`config.mk`:
```
export PLATFORM = ihp-sg13g2
export DESIGN_NAME = timer_scheduler
export DESIGN_NICKNAME = d
export VERILOG_FILES = /design/src/rtl/timer_scheduler_pkg.sv /design/src/rtl/timer_scheduler_rr_arbiter.sv /design/src/rtl/timer_scheduler.sv
export SDC_FILE = /design/constraint.sdc
export NUM_CORES = 1
export LEC_CHECK = 0
export BUFFER_PORTS_ARGS = -buffer_cell sg13g2_buf_2
export CELL_PAD_IN_SITES_DETAIL_PLACEMENT = 0
export CELL_PAD_IN_SITES_GLOBAL_PLACEMENT = 1
export CORE_ASPECT_RATIO = 0.75
export CORE_MARGIN = 25
export CORE_UTILIZATION = 50
export CTS_CLUSTER_DIAMETER = 60
export DETAILED_ROUTE_END_ITERATION = 8
export PLACE_DENSITY = 0.95
export REMOVE_ABC_BUFFERS = 1
export SLEW_MARGIN = 25
export SYNTH_ARGS = -nofsm -noshare
export SYNTH_HDL_FRONTEND = slang
export SYNTH_SLANG_ARGS = --single-unit
```
`constraint.sdc`:
```
create_clock -name clk -period 3.9 [get_ports clk]
set_input_delay 0.585 -clock clk [delete_from_list [all_inputs] [get_ports clk]]
set_output_delay 0.585 -clock clk [all_outputs]
set_load 0.05 [all_outputs]
```
`src/rtl/timer_scheduler_pkg.sv`:
```
`default_nettype none
// ============================================================================
// Module   : timer_pkg
// Brief    : Shared types, defaults and helpers for the timer scheduler.
// Revision : 1.0 - initial release
// ============================================================================
package timer_pkg;

   // Width of the shared SyncCounter instance.
   localparam int CW_DEFAULT = 20;

   // IDLE: nothing armed, counter held clear. RUN: at least one deadline pending.
   typedef enum logic [0:0] {
      IDLE = 1'b0,
      RUN  = 1'b1
   } state_t;

   // A zero delay would equal the current count and never fire, so clamp it to 1.
   function automatic logic [31:0] max1(input logic [31:0] d);
      return (d == 32'd0) ? 32'd1 : d;
   endfunction

endpackage
`default_nettype wire

```
`src/rtl/timer_scheduler_rr_arbiter.sv`:
```
`default_nettype none
// ============================================================================
// Module   : rr_arbiter
// Brief    : One-hot round-robin arbiter; the pointer moves past each winner.
// Revision : 1.0 - initial release
// ============================================================================
module rr_arbiter #(
   parameter int N = 4
) (
   input  logic         clk,
   input  logic         clr,
   input  logic [N-1:0] elig,
   input  logic         adv,
   output logic [N-1:0] grant
);

   localparam int PTRW = (N > 1) ? $clog2(N) : 1;

   logic [PTRW-1:0] r_ptr;
   logic [PTRW-1:0] w_next_ptr;
   logic [PTRW-1:0] w_idx;
   logic            w_found;
   int              w_sum;

   // Scan from the pointer upward (wrapping) and take the first eligible channel.
   always_comb begin
      grant      = '0;
      w_next_ptr = r_ptr;
      w_found    = 1'b0;
      w_sum      = 0;
      w_idx      = '0;
      for (int k = 0; k < N; k++) begin
         w_sum = int'(r_ptr) + k;
         if (w_sum >= N) w_sum = w_sum - N;
         w_idx = PTRW'(w_sum);
         if (!w_found && elig[w_idx]) begin
            w_found      = 1'b1;
            grant[w_idx] = 1'b1;
            w_next_ptr   = (w_sum == N - 1) ? '0 : PTRW'(w_sum + 1);
         end
      end
   end

   // Pointer advances only when a grant is actually taken.
   always_ff @(posedge clk) begin
      if (clr) r_ptr <= '0;
      else if (adv && w_found) r_ptr <= w_next_ptr;
   end

endmodule
`default_nettype wire

```
`src/rtl/timer_scheduler.sv`:
```
`default_nettype none
// ============================================================================
// Module   : timer_scheduler
// Brief    : Shares one tick counter between NCH one-shot alarm channels:
//            prescaler, round-robin arm arbitration, deadline compare.
// Revision : 1.0 - initial release
// ============================================================================
module timer_scheduler
   import timer_pkg::*;
#(
   parameter int NCH = 4,
   parameter int CW  = CW_DEFAULT,
   parameter int PW  = 8
) (
   input  logic              clk,
   input  logic              clr,
   input  logic              tick_en,
   input  logic [PW-1:0]     prescale,
   input  logic [NCH-1:0]    req,
   input  logic [NCH*CW-1:0] req_delay,
   input  logic [NCH-1:0]    cancel,
   output logic [NCH-1:0]    ack,
   output logic [NCH-1:0]    armed,
   output logic [NCH-1:0]    wakeup,
   output logic              cnt_en,
   output logic              cnt_clr,
   input  logic [CW-1:0]     cnt_val
);

   state_t          r_state;
   state_t          w_state_next;
   logic [PW-1:0]   r_presc;
   logic            w_terminal;
   logic [NCH-1:0]  w_elig;
   logic [NCH-1:0]  w_grant;
   logic [NCH-1:0]  w_hit;
   logic [NCH-1:0]  w_armed_next;
   logic [CW-1:0]   w_base;

   // Armed channels ignore further requests until they disarm.
   assign w_elig = req & ~armed;

   rr_arbiter #(.N(NCH)) u_arb (
      .clk   (clk),
      .clr   (clr),
      .elig  (w_elig),
      .adv   (|w_elig),
      .grant (w_grant)
   );

   // In IDLE the counter is being cleared at this edge, so deadlines start at 0.
   assign w_base = (r_state == IDLE) ? '0 : cnt_val;

   generate
      for (genvar i = 0; i < NCH; i++) begin : g_ch
         logic [CW-1:0] w_delay;
         logic [CW-1:0] r_dl;

         assign w_delay  = req_delay[i*CW +: CW];
         assign w_hit[i] = armed[i] && (cnt_val == r_dl);

         // Capture the absolute (wrapping) deadline when this channel is granted.
         always_ff @(posedge clk) begin
            if (clr) r_dl <= '0;
            else if (w_grant[i]) r_dl <= w_base + CW'(max1(32'(w_delay)));
         end
      end
   endgenerate

   // Fire and cancel both disarm; a fresh grant only ever lands on an unarmed channel.
   assign w_armed_next = (armed & ~cancel & ~w_hit) | w_grant;

   // Terminal compare uses >= so a prescale reduced mid-count still wraps.
   assign w_terminal = (r_presc >= prescale);

   // State register.
   always_ff @(posedge clk) begin
      if (clr) r_state <= IDLE;
      else     r_state <= w_state_next;
   end

   // Next-state and counter control.
   always_comb begin
      w_state_next = r_state;
      cnt_clr      = 1'b1;
      cnt_en       = 1'b0;
      case (r_state)
         IDLE: begin
            cnt_clr = 1'b1;
            if (|w_grant) w_state_next = RUN;
         end
         RUN: begin
            cnt_clr = 1'b0;
            cnt_en  = tick_en && w_terminal;
            if ((w_armed_next == '0) && (w_grant == '0)) w_state_next = IDLE;
         end
         default: w_state_next = IDLE;
      endcase
   end

   // Prescaler: held at 0 in IDLE, frozen while tick_en is low.
   always_ff @(posedge clk) begin
      if (clr || (r_state == IDLE)) r_presc <= '0;
      else if (tick_en)             r_presc <= w_terminal ? '0 : r_presc + 1'b1;
   end

   // Registered per-channel outputs; cancel suppresses a coincident fire.
   always_ff @(posedge clk) begin
      if (clr) begin
         ack    <= '0;
         armed  <= '0;
         wakeup <= '0;
      end else begin
         ack    <= w_grant;
         armed  <= w_armed_next;
         wakeup <= w_hit & ~cancel;
      end
   end

endmodule
`default_nettype wire

```
==> results.sh, run 1 <==
export IMPL_multiInputGateArea_mm2=0.01149
export IMPL_synthSimpleGateAreaFrac=0.2776
export IMPL_finalHoldViolCount=0
export IMPL_start_kind="flop"
export IMPL_via_per_inst=6.204
export IMPL_power_density_mw_per_mm2=173.8
export IMPL_start_util=0.5171
export IMPL_max_freq_ghz=0.3387
export IMPL_cap_violations=0
export IMPL_cp_required_ns=4.10
export IMPL_synth_area_leaders="dfrbpq_1 (28%), xnor2_1 (16%), nand2_1 (8.0%)"
export IMPL_metal4_usage=0.003264
export IMPL_grt_pass1_vias=10009
export IMPL_peakVddDrop_mv=7.691
export IMPL_postCtsSetupBuffers=0
export IMPL_cts_made_buffers=17
export IMPL_synth_compound_area_share=0.1769
export IMPL_synth_cell_types=35
export IMPL_ys_flop_type="dfrbpq_1"
export IMPL_drc=0
export IMPL_clk_pin_slew_worst_paths_ns=0.03
export IMPL_drv_fanout=1
export IMPL_violations="max-fanout violations"
export IMPL_leakagePower_nw=981.4
export IMPL_n_antenna_cell=0
export IMPL_netlist_area_mm2=0.01789
export IMPL_regArea_mm2=0.005046
export IMPL_die_x_um=268.4
export IMPL_grt_max_degree=17
export IMPL_grtUsagemetal3=0.1961
export IMPL_ys_ff_latch=103
export IMPL_die_area_mm2=0.05740
export IMPL_hold_start="g_ch[2].r_dl[15]$_SDFFE_PP0P_"
export IMPL_rsz0062_at_grt="false"
export IMPL_tritoncts="done"
export IMPL_p_sw_mw=0.9503
export IMPL_finClkSkew_ns=0.02466
export IMPL_synth_common_cells="nand2_1 (196), xnor2_1 (195), a21oi_1 (137)"
export IMPL_tap_cells=0
export IMPL_chipHeight_um=213.8
export IMPL_layout_drive_gt1_share=0.09489
export IMPL_final_setup_viol_count=0
export IMPL_setup_tns_ns=0
export IMPL_drt_pass1_iter_count=5
export IMPL_cts_resized=0
export IMPL_synth_seq_area_share=0.2820
export IMPL_drtIter0Drc=760
export IMPL_dr_total_vias=10069
export IMPL_synth_top_area_cell="dfrbpq_1"
export IMPL_synth_comb_area_leader="simple AND/OR/NAND/NOR gates"
export IMPL_period_needed_ns=2.952
export IMPL_crit_slowest_cell="a221oi_1"
export IMPL_slew_headroom=0.8185
export IMPL_postCtsHoldBufs=0
export IMPL_crit_arrival_ns=3.15
export IMPL_synth_top_area_share=0.2820
export IMPL_routedWlPerCell_um=29.05
export IMPL_worstMarginPinSlew_ns=0.4552
export IMPL_grt_metal2_usage=0.2332
export IMPL_rows=42
export IMPL_final_area_mm2=0.02017
export IMPL_synth_mux_area_frac=0.005071
export IMPL_ant_nets=0
export IMPL_p_comb_frac=0.260
export IMPL_ys_warn_count=1
export IMPL_synthMostInstantiatedCell="nand2_1"
export IMPL_timing_final_crit_share=0.7570
export IMPL_critPathCaptureType="flop"
export IMPL_cts_path_max_buffers=2
export IMPL_p_clk_frac=0.274
export IMPL_core_mm2=0.03460
export IMPL_finalWeightedCongestion=0.5518
export IMPL_worst_path_buf_inv=4
export IMPL_io_pins=133
export IMPL_cts_sinks=103
export IMPL_slew_viol_final=0
export IMPL_clock_latency_ns=0.32
export IMPL_timing_rr_start="r_state$_SDFF_PP0_"
export IMPL_post_dp_hpwl_um=40040
export IMPL_p_int_mw=2.555
export IMPL_pwr_share_seq=0.465
export IMPL_busiest_layer="Metal2"
export IMPL_synthCells=1403
export IMPL_path_cells="buf_1, buf_1, inv_4, buf_1, nor2_1, a22oi_1, nand3_1, a221oi_1, a221oi_1, o21ai_1, and3_1, o21ai_1, mux2_1, o21ai_1, nor2b_1"
export IMPL_syn2layout_area_growth_pct=12.73
export IMPL_final_cells=1623
export IMPL_cts_root_buf="buf_8"
export IMPL_placed_area_mm2=0.01937
export IMPL_status="complete, but fails checks"
export IMPL_nets=1735
export IMPL_crit_start="r_state$_SDFF_PP0_"
export IMPL_path_max_fanout=8
export IMPL_antenna_found_initial=0
export IMPL_htree_levels=4
export IMPL_hold_path_class="flop to flop"
export IMPL_criticalPathCategory="flop to flop"
export IMPL_yosys_area_share_xor_xnor=0.1825
export IMPL_fillCellCount=1999
export IMPL_syn_avg_cell_area_um2=12.75
export IMPL_path_delay_family="compound AO/OA/AOI/OAI gates"
export IMPL_numPortBuffers=132
export IMPL_crit_path_max_incr_delay_ns=0.34
export IMPL_grt_overflow=0
export IMPL_grt_pass1_wl_um=69560
export IMPL_finalWirelength_um=47150
export IMPL_power_switching_share=0.2710
export IMPL_track_usage=0.1073
export IMPL_placed_cells=1597
sequential cells by signal, summed over array words and instances, names as in the netlist:
register and flops:
r_state 1, wakeup 4, r_presc 8, u_arb.r_ptr 2
g_ch.r_dl 80, armed 4, ack 4
cells by family after synthesis:
logic type | Yosys count
and+or+nand+nor | 581
DFF | 103
buffers and inverters | 174
muxes | 5
xor gates and xnor gates | 225
other | 1
AOI/OAI and AO/OA | 314
power by group through the flow:
stage	sequential (mW)	combinational, mW	clock [mW]
finish	1.63	0.912	0.962
global route	1.64	1.00	1.02
CTS	1.63	0.896	0.971
detailed placement	1.65	0.890	0
global placement	1.64	0.875	0
floorplan	1.65	0.561	0
worst register-to-register path, delay by kind of cell (launching register included):
kind / cells / stage delay, ns
DFF: 1 / 0.30
muxes: 1 / 0.14
AOI/OAI and AO/OA: 6 / 1.12
and+or+nand+nor: 4 / 0.61
buffers and inverters: 4 / 0.65
layout make-up:
cell class,instances,area share
Multi-Input combinational cell,1125,0.5696
Sequential cell,103,0.2502
Timing Repair Buffer,217,0.08996
Clock buffer,17,0.03715
Tie cell,103,0.03706
Inverter,49,0.01358
Clock inverter,9,0.002429
path summary, 6_finish.rpt:
| check | to | slack (ns) | cells past startpoint |
|---|---|---|---|
| worst max-delay path | g_ch[2].r_dl[18]$_SDFFE_PP0P_ | 0.95 | 15 |
| worst min-delay path | g_ch[2].r_dl[15]$_SDFFE_PP0P_ | 0.30 | 2 |
| worst max register to register | g_ch[2].r_dl[18]$_SDFFE_PP0P_ | 0.95 | 15 |
| worst min register to register | g_ch[2].r_dl[15]$_SDFFE_PP0P_ | 0.30 | 2 |
placed cells by master, fill, tap and decap left out, types with 2 or more instances in the layout:
cell / count
nand2_1: 196
xnor2_1: 195
a21oi_1: 137
buf_2: 132
nor2_1: 111
dfrbpq_1: 103
tiehi: 103
o21ai_1: 88
buf_1: 85
inv_1: 56
nand3_1: 50
nor3_1: 44
a21o_1: 40
and2_1: 31
nor4_1: 30
xor2_1: 30
nand2b_1: 27
a22oi_1: 26
nand4_1: 24
a221oi_1: 21
nor2b_1: 17
buf_16: 16
or2_1: 14
and3_1: 13
nand3b_1: 9
or4_1: 7
and4_1: 5
mux2_1: 5
a21oi_2: 2
or3_1: 2
stage by stage:
stage / worst slack, ns / utilization / hold slack (ns) / total power [mW]
global placement: 1.069 / 0.5599 / 0.2911 / 2.517
floorplan: 1.082 / - / 0.2761 / 2.215
detailed placement: 0.9570 / 0.5599 / 0.2967 / 2.536
finish: 0.9477 / 0.5830 / 0.3011 / 3.506
global route: 0.7353 / 0.5830 / 0.3149 / 3.659
CTS: 1.039 / 0.5830 / 0.3054 / 3.498
layer usage:
metal   part of all wire  wire length (um)
Metal2              0.45             21150
Metal3              0.50             23710
Metal4             0.047              2238
Metal5            0.0010                48
Note: power is estimated with default switching activity, not from simulation.
==> run 2: changes to the inputs <==
--- a/config.mk
+++ b/config.mk
@@ -10,10 +10,10 @@
 export CELL_PAD_IN_SITES_GLOBAL_PLACEMENT = 1
 export CORE_ASPECT_RATIO = 0.75
 export CORE_MARGIN = 25
-export CORE_UTILIZATION = 50
+export CORE_UTILIZATION = 42
 export CTS_CLUSTER_DIAMETER = 60
 export DETAILED_ROUTE_END_ITERATION = 8
-export PLACE_DENSITY = 0.95
+export PLACE_DENSITY = 0.86
 export REMOVE_ABC_BUFFERS = 1
 export SLEW_MARGIN = 25
 export SYNTH_ARGS = -nofsm -noshare
==> constraint.sdc (replaced) <==
create_clock -name clk -period 2.42 [get_ports clk]
set_input_delay 0.363 -clock clk [delete_from_list [all_inputs] [get_ports clk]]
set_output_delay 0.363 -clock clk [all_outputs]
set_load 0.05 [all_outputs]
==> results.sh, run 2 (synthesis gave the netlist of run 1 again) <==
export IMPL_die_area_mm2=0.06595
export IMPL_chipHeight_um=228.7
export IMPL_tritoncts="done"
export IMPL_p_int_mw=4.159
export IMPL_p_comb_frac=0.272
export IMPL_period_needed_ns=2.326
export IMPL_drv_fanout=1
export IMPL_core_mm2=0.04131
export IMPL_layout_drive_gt1_share=0.1122
export IMPL_cts_root_buf="buf_8"
export IMPL_max_freq_ghz=0.4300
export IMPL_criticalPathCategory="flop to flop"
export IMPL_fillCellCount=2558
export IMPL_cts_made_buffers=17
export IMPL_fin_util=0.5022
export IMPL_whs_ns=0.1773
export IMPL_cts_path_max_buffers=2
export IMPL_rows=46
export IMPL_timing_final_crit_share=0.9610
export IMPL_route_metal3_wl_um=25950
export IMPL_via_per_inst=6.045
export IMPL_grt_pass1_wl_um=73960
export IMPL_largest_reg_flops=80
export IMPL_grt_pass1_vias=10151
export IMPL_final_setup_viol_count=0
export IMPL_pwr_share_seq=0.457
export IMPL_violations="max-fanout violations"
export IMPL_numPortBuffers=132
export IMPL_rsz0062_at_grt="true"
export IMPL_status="complete, but fails checks"
export IMPL_path_common_cell="o21ai_1"
export IMPL_drtIter0Drc=645
export IMPL_finalWeightedCongestion=0.5182
export IMPL_antenna_found_initial=0
export IMPL_hold_path_class="primary input to flop"
export IMPL_setup_tns_ns=0
export IMPL_io_pins=133
export IMPL_worst_path_buf_inv=4
export IMPL_total_power_mw=5.755
export IMPL_slew_viol_final=0
export IMPL_slew_headroom=0.8557
export IMPL_cts_sinks=103
export IMPL_final_common_cell="nand2_1"
export IMPL_drc=0
export IMPL_syn2layout_area_growth_pct=15.97
export IMPL_crit_slowest_cell="buf_1"
export IMPL_tap_cells=0
export IMPL_track_usage=0.09958
export IMPL_path_delay_family="compound AO/OA/AOI/OAI gates"
export IMPL_p_clk_frac=0.272
export IMPL_n_antenna_cell=0
export IMPL_cp_required_ns=2.61
export IMPL_finalHoldViolCount=0
export IMPL_clock_latency_ns=0.31
export IMPL_wl_metal2_um=23290
export IMPL_ant_nets=0
export IMPL_wl_metal4_um=1762
export IMPL_start_util=0.4331
export IMPL_placed_area_mm2=0.01987
export IMPL_crit_path_max_incr_delay_ns=0.24
export IMPL_routedWlPerCell_um=30.32
export IMPL_clk_pin_slew_worst_paths_ns=0.03
export IMPL_p_sw_mw=1.595
export IMPL_finClkSkew_ns=0.01373
export IMPL_post_dp_hpwl_um=43790
export IMPL_cap_violations=0
export IMPL_crit_arrival_ns=2.52
export IMPL_worstMarginPinSlew_ns=0.3618
export IMPL_final_area_mm2=0.02075
export IMPL_reg_top3="g_ch.r_dl x80, r_presc x8"
export IMPL_start_kind="flop"
export IMPL_leakagePower_nw=1363
export IMPL_path_cells="buf_2, buf_1, a21o_1, a21oi_1, o21ai_1, o21ai_1, a21o_1, a221oi_1, buf_2, o21ai_1, and3_1, o21ai_1, buf_1, a22oi_1, mux2_1, o21ai_1"
export IMPL_largest_register="g_ch.r_dl"
export IMPL_grt_max_degree=17
export IMPL_critPathCaptureType="flop"
export IMPL_drt_pass1_iter_count=5
export IMPL_die_x_um=288.3
export IMPL_dr_total_vias=10186
export IMPL_power_density_mw_per_mm2=277.4
export IMPL_final_cell_mix="nand2_1 (196), xnor2_1 (195), buf_2 (157), a21oi_1 (136), buf_1 (119)"
export IMPL_nets=1797
export IMPL_path_max_fanout=8
export IMPL_finalWirelength_um=51080
export IMPL_power_switching_share=0.2772
export IMPL_grt_overflow=0
export IMPL_htree_levels=4
export IMPL_peakVddDrop_mv=4.781
==> run 2: cell count changes in the layout (fill, tap and decap cells not counted), moves of 2 or more <==
cell    before  now
nor4_2       0    3
buf_2      132  157
buf_1       85  119
nor4_1      30   27
buf_4        0    2
nor3_1      44   42
nor3_2       0    2
==> run 2: power by group through the flow <==
| stage | sequential (mW) | clock [mW] | combinational [mW] |
|---|---|---|---|
| floorplan | 2.67 | 0 | 0.904 |
| global placement | 2.64 | 0 | 1.49 |
| detailed placement | 2.65 | 0 | 1.51 |
| CTS | 2.63 | 1.59 | 1.52 |
| global route | 2.64 | 1.65 | 1.70 |
| finish | 2.63 | 1.56 | 1.56 |
==> run 2: final timing paths <==
path                                       from                             to  slack, ns  cells past startpoint
hold reg to reg   g_ch[1].r_dl[10]$_SDFFE_PP0P_  g_ch[1].r_dl[10]$_SDFFE_PP0P_       0.31                      2
hold / removal                        cancel[1]           wakeup[1]$_SDFF_PP0_       0.18                      2
setup reg to reg             r_state$_SDFF_PP0_  g_ch[2].r_dl[19]$_SDFFE_PP0P_       0.09                     16
setup / recovery             r_state$_SDFF_PP0_  g_ch[2].r_dl[19]$_SDFFE_PP0P_       0.09                     16
==> run 2: layout make-up <==
class,count,area [um^2],share of cell area
Timing Repair Buffer,279,2341,0.1128
Clock inverter,9,48.99,0.002361
Inverter,49,274.0,0.01320
Multi-Input combinational cell,1125,11540,0.5563
Sequential cell,103,5046,0.2432
Tie cell,103,747.5,0.03603
Clock buffer,17,749.3,0.03611
==> run 2: per-layer routing <==
layer / up-vias / GRT usage / share of wire
Metal5: - / 0 / 0.0016
Metal4: 8 / 0.003405 / 0.034
Metal3: 278 / 0.1857 / 0.51
Metal2: 4650 / 0.2116 / 0.46
Metal1: 5250 / - / -
==> run 2: through the flow <==
stage | cells | setup slack [ns]
after CTS | 1682 | 0.1471
after floorplan | 1380 | -0.3979
after detailed placement | 1656 | 0.01823
final | 1685 | 0.09428
after global routing | 1685 | -0.04761
after global placement | 1656 | 0.02702
==> run 2: timing repair <==
item	4_1_cts	5_1_grt
gates resized for setup	0	10
endpoints found under the setup margin	0	16
hold buffers	0	0
setup buffers	0	3
